[src/rtl/fir_mac_sequencer.sv]
// Sequencer for a time-multiplexed FIR engine: per accepted sample it writes the buffer,
// walks all taps through one shared MAC, then waits out the MAC pipeline.
// Optional build macro FIR_MAC_SEQ_FLUSH_EN adds a zero-fill pass over the buffer after clear.
module fir_mac_sequencer #(
  parameter int N_TAPS      = 32,
  parameter int ADDR_WIDTH  = $clog2(N_TAPS),
  parameter int MAC_LATENCY = 2
) (
  input  logic                  clk_i,
  input  logic                  clr_i,
  input  logic                  sample_valid_i,
  output logic                  ready_o,
  output logic                  wr_en_o,
  output logic [ADDR_WIDTH-1:0] wr_addr_o,
  output logic [ADDR_WIDTH-1:0] rd_addr_o,
  output logic [ADDR_WIDTH-1:0] coef_addr_o,
  output logic                  mac_en_o,
  output logic                  acc_clr_o,
  output logic                  acc_done_o,
  output logic                  overrun_o
`ifdef FIR_MAC_SEQ_FLUSH_EN
  ,
  output logic                  wr_zero_o
`endif
);

  localparam logic [2:0] S_IDLE  = 3'd0;
  localparam logic [2:0] S_WRITE = 3'd1;
  localparam logic [2:0] S_RUN   = 3'd2;
  localparam logic [2:0] S_DRAIN = 3'd3;
`ifdef FIR_MAC_SEQ_FLUSH_EN
  localparam logic [2:0] S_FLUSH   = 3'd4;
  localparam logic [2:0] RST_STATE = S_FLUSH;
  localparam logic       RST_READY = 1'b0;
`else
  localparam logic [2:0] RST_STATE = S_IDLE;
  localparam logic       RST_READY = 1'b1;
`endif

  localparam logic [ADDR_WIDTH-1:0] LAST_ADDR = ADDR_WIDTH'(N_TAPS - 1);
  localparam int                    CNT_W     = (MAC_LATENCY > 1) ? $clog2(MAC_LATENCY) : 1;
  localparam logic [CNT_W-1:0]      CNT_LAST  = CNT_W'((MAC_LATENCY > 0) ? MAC_LATENCY - 1 : 0);

  // Depth need not be a power of two, so wrap explicitly.
  function automatic logic [ADDR_WIDTH-1:0] wrap_inc(input logic [ADDR_WIDTH-1:0] a);
    return (a == LAST_ADDR) ? '0 : a + 1'b1;
  endfunction

  logic [2:0]            state_q, state_d;
  logic [ADDR_WIDTH-1:0] wr_ptr_q, wr_ptr_d;
  logic [CNT_W-1:0]      cnt_q, cnt_d;
  logic                  ready_q, ready_d;
  logic                  wr_en_q, wr_en_d;
  logic [ADDR_WIDTH-1:0] wr_addr_q, wr_addr_d;
  logic [ADDR_WIDTH-1:0] rd_addr_q, rd_addr_d;
  logic [ADDR_WIDTH-1:0] coef_addr_q, coef_addr_d;
  logic                  mac_en_q, mac_en_d;
  logic                  acc_clr_q, acc_clr_d;
  logic                  acc_done_q, acc_done_d;
  logic                  overrun_q, overrun_d;
`ifdef FIR_MAC_SEQ_FLUSH_EN
  logic                  wr_zero_q, wr_zero_d;
`endif

  always_comb begin
    // NOTE: every signal gets a default here so no path leaves it unassigned (no latches).
    state_d     = state_q;
    wr_ptr_d    = wr_ptr_q;
    cnt_d       = cnt_q;
    ready_d     = 1'b0;
    wr_en_d     = 1'b0;
    wr_addr_d   = wr_addr_q;
    rd_addr_d   = rd_addr_q;
    coef_addr_d = coef_addr_q;
    mac_en_d    = 1'b0;
    acc_clr_d   = 1'b0;
    acc_done_d  = 1'b0;
    overrun_d   = overrun_q | (sample_valid_i & ~ready_q);
`ifdef FIR_MAC_SEQ_FLUSH_EN
    wr_zero_d   = 1'b0;
`endif

    case (state_q)
      S_IDLE: begin
        if (sample_valid_i) begin
          state_d   = S_WRITE;
          wr_en_d   = 1'b1;
          wr_addr_d = wr_ptr_q;
          wr_ptr_d  = wrap_inc(wr_ptr_q);
        end else begin
          ready_d = 1'b1;
        end
      end
      // wr_addr_q keeps the newest sample's slot and serves as the tap-walk base.
      S_WRITE: begin
        state_d     = S_RUN;
        mac_en_d    = 1'b1;
        acc_clr_d   = 1'b1;
        rd_addr_d   = wr_addr_q;
        coef_addr_d = '0;
      end
      S_RUN: begin
        if (coef_addr_q != LAST_ADDR) begin
          mac_en_d    = 1'b1;
          coef_addr_d = coef_addr_q + 1'b1;
          rd_addr_d   = (rd_addr_q == '0) ? LAST_ADDR : rd_addr_q - 1'b1;
        end else if (MAC_LATENCY == 0) begin
          state_d    = S_IDLE;
          ready_d    = 1'b1;
          acc_done_d = 1'b1;
        end else begin
          state_d = S_DRAIN;
          cnt_d   = '0;
        end
      end
      S_DRAIN: begin
        if (cnt_q == CNT_LAST) begin
          state_d    = S_IDLE;
          ready_d    = 1'b1;
          acc_done_d = 1'b1;
        end else begin
          cnt_d = cnt_q + 1'b1;
        end
      end
`ifdef FIR_MAC_SEQ_FLUSH_EN
      // Zero-fill pass; ends once the last slot has been written.
      S_FLUSH: begin
        if (wr_en_q && wr_addr_q == LAST_ADDR) begin
          state_d = S_IDLE;
          ready_d = 1'b1;
        end else begin
          wr_en_d   = 1'b1;
          wr_zero_d = 1'b1;
          wr_addr_d = wr_ptr_q;
          wr_ptr_d  = wrap_inc(wr_ptr_q);
        end
      end
`endif
      default: begin
        state_d = S_IDLE;
        ready_d = 1'b1;
      end
    endcase
  end

  // NOTE: sequential state uses non-blocking assignments so all registers update together.
  always_ff @(posedge clk_i) begin
    if (clr_i) begin
      state_q     <= RST_STATE;
      wr_ptr_q    <= '0;
      cnt_q       <= '0;
      ready_q     <= RST_READY;
      wr_en_q     <= 1'b0;
      wr_addr_q   <= '0;
      rd_addr_q   <= '0;
      coef_addr_q <= '0;
      mac_en_q    <= 1'b0;
      acc_clr_q   <= 1'b0;
      acc_done_q  <= 1'b0;
      overrun_q   <= 1'b0;
`ifdef FIR_MAC_SEQ_FLUSH_EN
      wr_zero_q   <= 1'b0;
`endif
    end else begin
      state_q     <= state_d;
      wr_ptr_q    <= wr_ptr_d;
      cnt_q       <= cnt_d;
      ready_q     <= ready_d;
      wr_en_q     <= wr_en_d;
      wr_addr_q   <= wr_addr_d;
      rd_addr_q   <= rd_addr_d;
      coef_addr_q <= coef_addr_d;
      mac_en_q    <= mac_en_d;
      acc_clr_q   <= acc_clr_d;
      acc_done_q  <= acc_done_d;
      overrun_q   <= overrun_d;
`ifdef FIR_MAC_SEQ_FLUSH_EN
      wr_zero_q   <= wr_zero_d;
`endif
    end
  end

  assign ready_o     = ready_q;
  assign wr_en_o     = wr_en_q;
  assign wr_addr_o   = wr_addr_q;
  assign rd_addr_o   = rd_addr_q;
  assign coef_addr_o = coef_addr_q;
  assign mac_en_o    = mac_en_q;
  assign acc_clr_o   = acc_clr_q;
  assign acc_done_o  = acc_done_q;
  assign overrun_o   = overrun_q;
`ifdef FIR_MAC_SEQ_FLUSH_EN
  assign wr_zero_o   = wr_zero_q;
`endif

endmodule

[config.mk]
export PLATFORM = asap7
export DESIGN_NAME = fir_mac_sequencer
export DESIGN_NICKNAME = d
export VERILOG_FILES = /design/src/rtl/fir_mac_sequencer.sv
export SDC_FILE = /design/constraint.sdc
export NUM_CORES = 1
export LEC_CHECK = 0
export BUFFER_PORTS_ARGS = -buffer_cell BUFx3_ASAP7_75t_R
export CORE_MARGIN = 3
export CORE_UTILIZATION = 50
export CORNER = WC
export CTS_BUF_LIST = BUFx4_ASAP7_75t_R BUFx8_ASAP7_75t_R BUFx16f_ASAP7_75t_R
export DETAILED_ROUTE_END_ITERATION = 16
export PLACE_DENSITY_LB_ADDON = 0.15
export SYNTH_ARGS = -nofsm -noshare
export SYNTH_HDL_FRONTEND = slang
export SYNTH_SLANG_ARGS = --single-unit
[constraint.sdc]
# times in ps, capacitances in fF
create_clock -name clk_i -period 1050 [get_ports clk_i]
set_input_delay 315 -clock clk_i [delete_from_list [all_inputs] [get_ports clk_i]]
set_output_delay 315 -clock clk_i [all_outputs]
set_load 0.5 [all_outputs]
## Word level (Yosys, flattened, before mapping)

Cells that the tools add are included.

| storage, ports and cells | value |
|---|---|
| latch bits | 0 |
| logic and storage cells | 61 |
| memories kept | 0 |
| input port bits | 3 |
| RAM bits | 0 |
| register bits after elaboration | 30 |
| memory bits (read-only) | 0 |
| output and inout bits | 21 |

| cells by class | value |
|---|---|
| $add $sub $neg | 4 |
| div/mod/pow operators | 0 |
| bitwise gates (word level) | 5 |
| multipliers | 0 |
| magnitude comparators | 0 |
| multiplexer cells | 20 |
| reduce and logical (&&, ||, !) cells | 11 |
| shifts and indexed selects | 0 |
| equality and inequality tests | 9 |

Operator list:

| cell | number |
|---|---|
| 5-bit two-way mux | 4 |
| 5-bit case mux with 2 select lines | 2 |
| 3-bit case mux with 4 select lines | 1 |
| 5-bit by 1-bit adder with 5-bit output (second input constant) | 2 |
| 3-bit two-way mux | 3 |
| 2-bit inequality test (second input constant) | 4 |
| 1-bit two-way mux | 7 |
| 3-bit by 2-bit equality test with 1-bit output (second input constant) | 2 |
| 2-bit AND reduction | 3 |
| 2-bit OR reduction | 3 |
| 5-bit equality test (second input constant) | 1 |
| 5-bit zero test | 1 |
| 5-bit inequality test (second input constant) | 1 |
| 5-bit by 1-bit subtractor with 5-bit output (second input constant) | 1 |
| 1-bit case mux with 2 select lines | 2 |
| 2-bit nonzero test | 2 |
| 3-bit by 1-bit equality test with 1-bit output (second input constant) | 1 |
| 3-bit zero test | 1 |
| 1-bit NOT | 3 |
| 1-bit case mux with 3 select lines | 1 |
| 3-bit AND reduction | 1 |
| 1-bit adder (second input constant) | 1 |
| 1-bit bitwise AND | 1 |
| 1-bit OR | 1 |

## Logic depth before layout (Yosys ltp)

Gate-level depths: netlist of run 1.

| logic depth | value |
|---|---|
| word-level depth | 4 |
| depth in mapped cells | 6 |
| mapped depth without buffers | 4 |

## Worst setup path after synthesis of run 1

Ideal clock, no wire load.

| timing path | value |
|---|---|
| path type | input -> register |
| from | input port clr_i |
| to | register rd_addr_q[3] (netlist: rd_addr_o[3]) |
| data arrival time | 513.7 ps |
| library setup time | 27.3 ps |
| setup slack | 509.0 ps |
| stages on the path | 6 |
| required time | 1,022.7 ps |
| buffers on the path | 3 |
| path through | BUFx2 INVx1 OA21x2 BUFx6f AO32x1 BUFx3 |

RTL lines:

| what | line | source |
|---|---|---|
| from (decl) | 10 | `input logic clr_i,` |
| to (signal assigned) | 171 | `rd_addr_q <= rd_addr_d;` |
| to (decl) | 55 | `logic [ADDR_WIDTH-1:0] rd_addr_q, rd_addr_d;` |

## Worst setup path after layout of run 1

| timing path | value |
|---|---|
| from | register rd_addr_q[1] (netlist: rd_addr_o[1]) |
| to | output port rd_addr_o[1] |

RTL lines:

| what | line | source |
|---|---|---|
| to (decl) | 15 | `output logic [ADDR_WIDTH-1:0] rd_addr_o,` |

No word-level cell between the ends.

==> flow_metrics.env, run 1 <==
export IMPL_clock_latency_ps=77
export IMPL_portBuffers=23
export IMPL_maxCapViolCount=0
export IMPL_yosysTopAreaCell="DFFHQNx1"
export IMPL_period_share_pct=53.97
export IMPL_worstMarginPinSlew_ps=229.8
export IMPL_die_y_um=12.37
export IMPL_design_area_sq_um=23.14
export IMPL_wl_m2_um=143
export IMPL_dp_hpwl_um=299.7
export IMPL_path_buf_inv=2
export IMPL_area_growth_pct=13.93
export IMPL_cts_clk_slew_worst_paths_ps=29
export IMPL_worstPathMaxFanout=5
export IMPL_cts_resized_gates=0
export IMPL_vias=1423
export IMPL_final_util_pct=61.66
export IMPL_syn_inst=165
export IMPL_synth_area_leaders="DFFHQNx1 42%, INVx1 6.7%, NAND2x1 5.2%"
export IMPL_cp_slowest_cell="DFFHQNx1"
export IMPL_pin_count=24
export IMPL_crit_arrival_ps=252
export IMPL_wl_m4_um=49
export IMPL_num_antenna_cells=0
export IMPL_powerDensity_nw_per_um2=2603
export IMPL_finalMaxSlewViolations=0
export IMPL_synthTopCellsByCount="31 x INVx1, 29 x DFFHQNx1, 12 x BUFx2, 12 x NAND2x1, 11 x AND3x1"
export IMPL_netlist_area_sq_um=20.31
export IMPL_wl_per_cell_um=1.760
export IMPL_routed_wl_um=396
export IMPL_setup_tns_ps=0
export IMPL_ys_ff_latch=29
export IMPL_grt_pass1_vias=1302
export IMPL_hold_viol_final=0
export IMPL_report_final_setup_viol=0
export IMPL_synthArstFlopShare_pct=0
export IMPL_cpLargestDelayFamily="flip-flops"
export IMPL_post_synth_num_cell_types=26
export IMPL_ant_nets=0
export IMPL_coreArea_sq_um=37.53
export IMPL_leakagePower_nw=297.1
export IMPL_numCtsBuffers=5
export IMPL_design_die_area_sq_um=153.1
export IMPL_skew_ps=4.450
export IMPL_worstSetupStartpointType="flop"
export IMPL_grtUsageTotal_pct=3.239
export IMPL_peakVddDrop_v=0.0008909
export IMPL_overflow=0
export IMPL_avgSynthCellArea_sq_um=0.1231
export IMPL_status="finished, final reports clean"
export IMPL_cts_path_max_buffers=2
export IMPL_path_cells="INVx1 -> BUFx3"
export IMPL_crit_required_ps=735
export IMPL_drt_vias_per_instance=6.324
export IMPL_grt_max_degree=24
export IMPL_placed_area_sq_um=22.41
export IMPL_cts_sinks=29
export IMPL_post_cts_repair_setup_buffers=0
export IMPL_h_tree_depth=2
export IMPL_fmax_mhz=1765
export IMPL_synth_most_common_cell="INVx1"
export IMPL_place_congestion=0.4805
export IMPL_grt_pass1_wl_um=626
export IMPL_seq_area_frac_synth_pct=41.64
export IMPL_initial_core_util_pct=54.12
export IMPL_syn_nets=168
export IMPL_synth_main_ff_cell="DFFHQNx1"
export IMPL_slowest_delay_ps=104
export IMPL_drc_errors=0
export IMPL_die_width_um=12.37
export IMPL_tritoncts="done"
export IMPL_slew_limit_headroom_pct=28.19
export IMPL_nets=183
export IMPL_crit_type="flop to output pin"
export IMPL_min_period_ps=566.7
export IMPL_cp_end_kind="output pin"
export IMPL_top_layer_used="M5"
export IMPL_synth_top_area_share_pct=41.64
export IMPL_drtIter0Drc=36
export IMPL_ys_warn_count=1
export IMPL_hp_class="flop to flop"
export IMPL_drive_gt1_share_pct=31.49
export IMPL_rsz0062_at_grt="no"
export IMPL_hold_buffers=0
export IMPL_wl_m3_um=182
export IMPL_rows=22
export IMPL_detail_route_first_pass_iterations=3
export IMPL_cts_root_buf="BUFx4"
-- cells by family after synthesis --
family | count (synthesis) | share of synthesized area (%)
and+or+nand+nor | 51 | 23.19
buffers and inverters | 46 | 12.56
AOI/OAI and AO/OA | 37 | 21.03
DFF | 29 | 41.64
xor gates and xnor gates | 2 | 1.579
-- cell type report --
type	instances	area [sq um]
clock inverter	2	0.1166
sequential	29	8.456
multi-input combinational	90	9.302
clock buffer	6	0.6124
tap	44	1.283
timing repair buffer	23	2.012
inverter	31	1.356
fill	211	14.39
-- through the flow --
| step | hold slack, ps | total power, W | setup slack [ps] | cells |
|---|---|---|---|---|
| 6_report | 85.01 | 0.00006023 | 483.3 | 225 |
| 4_1_cts | 85.35 | 0.00006058 | 482.2 | 225 |
| 2_1_floorplan | 80.39 | 0.00004171 | 509.0 | 165 |
| 3_5_place_dp | 85.09 | 0.00004417 | 422.3 | 217 |
| 5_1_grt | 87.93 | 0.00006233 | 474.4 | 225 |
| 3_3_place_gp | 84.00 | 0.00004403 | 429.2 | 217 |
-- power breakdown --
| part | switching, W | internal, W |
|---|---|---|
| sequential | 0.00000220 | 0.0000285 |
| combinational | 0.00000557 | 0.00000663 |
| clock | 0.00000866 | 0.00000840 |
| total | 0.0000164 | 0.0000435 |
-- path summary, 6_finish.rpt --
| path | cells after the start | endpoint | start | slack, ps |
|---|---|---|---|---|
| max | 2 | rd_addr_o[1] | rd_addr_o[1]$_SDFFE_PP0P_ | 483 |
| min | 1 | wr_ptr_q[3]$_SDFFE_PP0P_ | wr_ptr_q[3]$_SDFFE_PP0P_ | 85 |
| max reg2reg | 4 | wr_ptr_q[4]$_SDFFE_PP0P_ | state_q[1]$_SDFFE_PP0P_ | 593 |
| min reg2reg | 1 | wr_ptr_q[3]$_SDFFE_PP0P_ | wr_ptr_q[3]$_SDFFE_PP0P_ | 85 |
-- state kept, by name, indices dropped and copies added, names as in the netlist --
register / cells
acc_clr_o: 1
acc_done_o: 1
cnt_q: 1
coef_addr_o: 5
mac_en_o: 1
overrun_o: 1
rd_addr_o: 5
ready_o: 1
state_q: 2
wr_addr_o: 5
wr_en_o: 1
wr_ptr_q: 5
-- layout by cell type, fill, tap and decap left out, types with 4 or more instances in the layout --
master / instances
AND2x2: 5
AND3x1: 11
AO21x1: 8
AO32x1: 4
AOI21x1: 4
BUFx3: 23
BUFx4: 6
DFFHQNx1: 29
INVx1: 31
NAND2x1: 12
NOR2x1: 5
OA211x2: 7
OA21x2: 8
OR3x1: 9
-- routing by layer --
metal,global-route usage (%),vias up
M7,0,-
M6,0,0
M5,1.410,0
M4,2.589,21
M3,5.728,67
M2,6.282,762
M1,-,573
Note: power is estimated with default switching activity, not from simulation.
==> run 2: changes to the inputs <==
Clock period 1050 ps to 525 ps, I/O delays scaled along.
==> flow_metrics.env, run 2 (synthesis gave the netlist of run 1 again) <==
export IMPL_numCtsBuffers=5
export IMPL_area_growth_pct=15.65
export IMPL_die_y_um=12.37
export IMPL_total_power_w=0.0001240
export IMPL_nets=187
export IMPL_hold_viol_final=0
export IMPL_die_width_um=12.37
export IMPL_drive_gt1_share_pct=32.61
export IMPL_grt_pass1_vias=1334
export IMPL_holdPathStages=1
export IMPL_place_congestion=0.4812
export IMPL_peakVddDrop_v=0.001629
export IMPL_portBuffers=23
export IMPL_maxCapViolCount=0
export IMPL_timing_rr_start="coef_addr_o[2]$_SDFFE_PP0P_"
export IMPL_min_period_ps=407.1
export IMPL_coreArea_sq_um=37.53
export IMPL_skew_ps=3.803
export IMPL_setup_tns_ps=0
export IMPL_drc_errors=0
export IMPL_ant_nets=0
export IMPL_final_cell_mix="31 x INVx1, 29 x DFFHQNx1, 23 x BUFx3"
export IMPL_h_tree_depth=2
export IMPL_hold_buffers=0
export IMPL_detail_route_first_pass_iterations=4
export IMPL_grt_pass1_wl_um=621
export IMPL_overflow=0
export IMPL_finalMaxSlewViolations=0
export IMPL_crit_required_ps=368
export IMPL_num_antenna_cells=0
export IMPL_layout_commonest_cell="INVx1"
export IMPL_cts_path_max_buffers=2
export IMPL_design_die_area_sq_um=153.1
export IMPL_clock_latency_ps=76
export IMPL_rows=22
export IMPL_crit_start="coef_addr_o[0]$_SDFFE_PP0P_"
export IMPL_holdCritStartpoint="wr_ptr_q[3]$_SDFFE_PP0P_"
export IMPL_leakagePower_nw=303.1
export IMPL_cts_clk_slew_worst_paths_ps=28
export IMPL_fmax_mhz=2456
export IMPL_dp_hpwl_um=306.9
export IMPL_reg2reg_to="rd_addr_o[1]$_SDFFE_PP0P_"
export IMPL_report_final_setup_viol=0
export IMPL_drtIter0Drc=35
export IMPL_rr_worst_depth=4
export IMPL_worstSetupStartpointType="flop"
export IMPL_cp_end_kind="output pin"
export IMPL_worstMarginPinSlew_ps=148.3
export IMPL_wl_per_cell_um=1.728
export IMPL_drt_vias_per_instance=6.307
export IMPL_rsz0062_at_grt="no"
export IMPL_slew_limit_headroom_pct=53.65
export IMPL_post_cts_repair_setup_buffers=0
export IMPL_routed_wl_um=394
export IMPL_vias=1438
export IMPL_grt_max_degree=16
export IMPL_cts_root_buf="BUFx4"
export IMPL_final_util_pct=62.59
export IMPL_worstPathMaxFanout=6
export IMPL_crit_arrival_ps=250
export IMPL_status="finished, final reports clean"
export IMPL_crit_type="flop to output pin"
export IMPL_period_share_pct=77.54
export IMPL_tritoncts="done"
export IMPL_powerDensity_nw_per_um2=5278
export IMPL_rrSetupSlack_ps=142
export IMPL_hp_class="flop to flop"
export IMPL_grtUsageTotal_pct=3.189
export IMPL_initial_core_util_pct=54.12
export IMPL_cts_resized_gates=0
export IMPL_pin_count=24
export IMPL_cts_sinks=29
export IMPL_min_to="wr_ptr_q[3]$_SDFFE_PP0P_"
run 2: worst max-delay path by stage:
stage,endpoint,slack (ps),depth (start not counted)
2_1_floorplan,rd_addr_o[3]$_SDFFE_PP0P_,141,6
3_3_place_gp,coef_addr_o[3]$_SDFFE_PP0P_,102,5
3_5_place_dp,coef_addr_o[3]$_SDFFE_PP0P_,94,5
4_1_cts,coef_addr_o[0],117,2
5_1_grt,coef_addr_o[0],109,2
6_report,coef_addr_o[0],118,2
run 2: power by group:
| group | switching (W) | internal (W) | total [W] |
|---|---|---|---|
| combinational | 0.0000122 | 0.0000136 | 0.0000260 |
| clock | 0.0000165 | 0.0000210 | 0.0000375 |
| sequential | 0.00000341 | 0.0000570 | 0.0000604 |
| total | 0.0000321 | 0.0000916 | 0.000124 |
run 2: through the flow:
| step | setup WS, ps | area [sq um] | instances | hold WS [ps] |
|---|---|---|---|---|
| finish | 117.9 | 23.49 | 228 | 87.50 |
| global placement | 101.8 | 22.70 | 221 | 85.47 |
| CTS | 117.1 | 23.49 | 228 | 86.73 |
| global route | 108.7 | 23.49 | 228 | 93.05 |
| detailed placement | 94.05 | 22.70 | 221 | 86.42 |
| floorplan | 141.5 | 20.31 | 165 | 80.39 |
run 2: final cells by class:
| class | instances | area [sq um] |
|---|---|---|
| Sequential cell | 29 | 8.456 |
| Inverter | 31 | 1.356 |
| Fill cell | 206 | 14.04 |
| Timing Repair Buffer | 27 | 2.304 |
| Tap cell | 44 | 1.283 |
| Clock buffer | 7 | 0.7873 |
| Multi-Input combinational cell | 90 | 9.302 |
run 2: routing by layer:
metal  GRT usage [%]  wire [um]  share of wire, %
M3             5.589        176                45
M7                 0          0                 0
M5             1.489         21               5.3
M4             2.014         42                11
M2             6.621        153                39
M6                 0          0                 0
run 2: worst max-delay path: stages (launching register included):
cell	delay (ps)
DFFHQNx1	104
INVx1	36
BUFx3	33
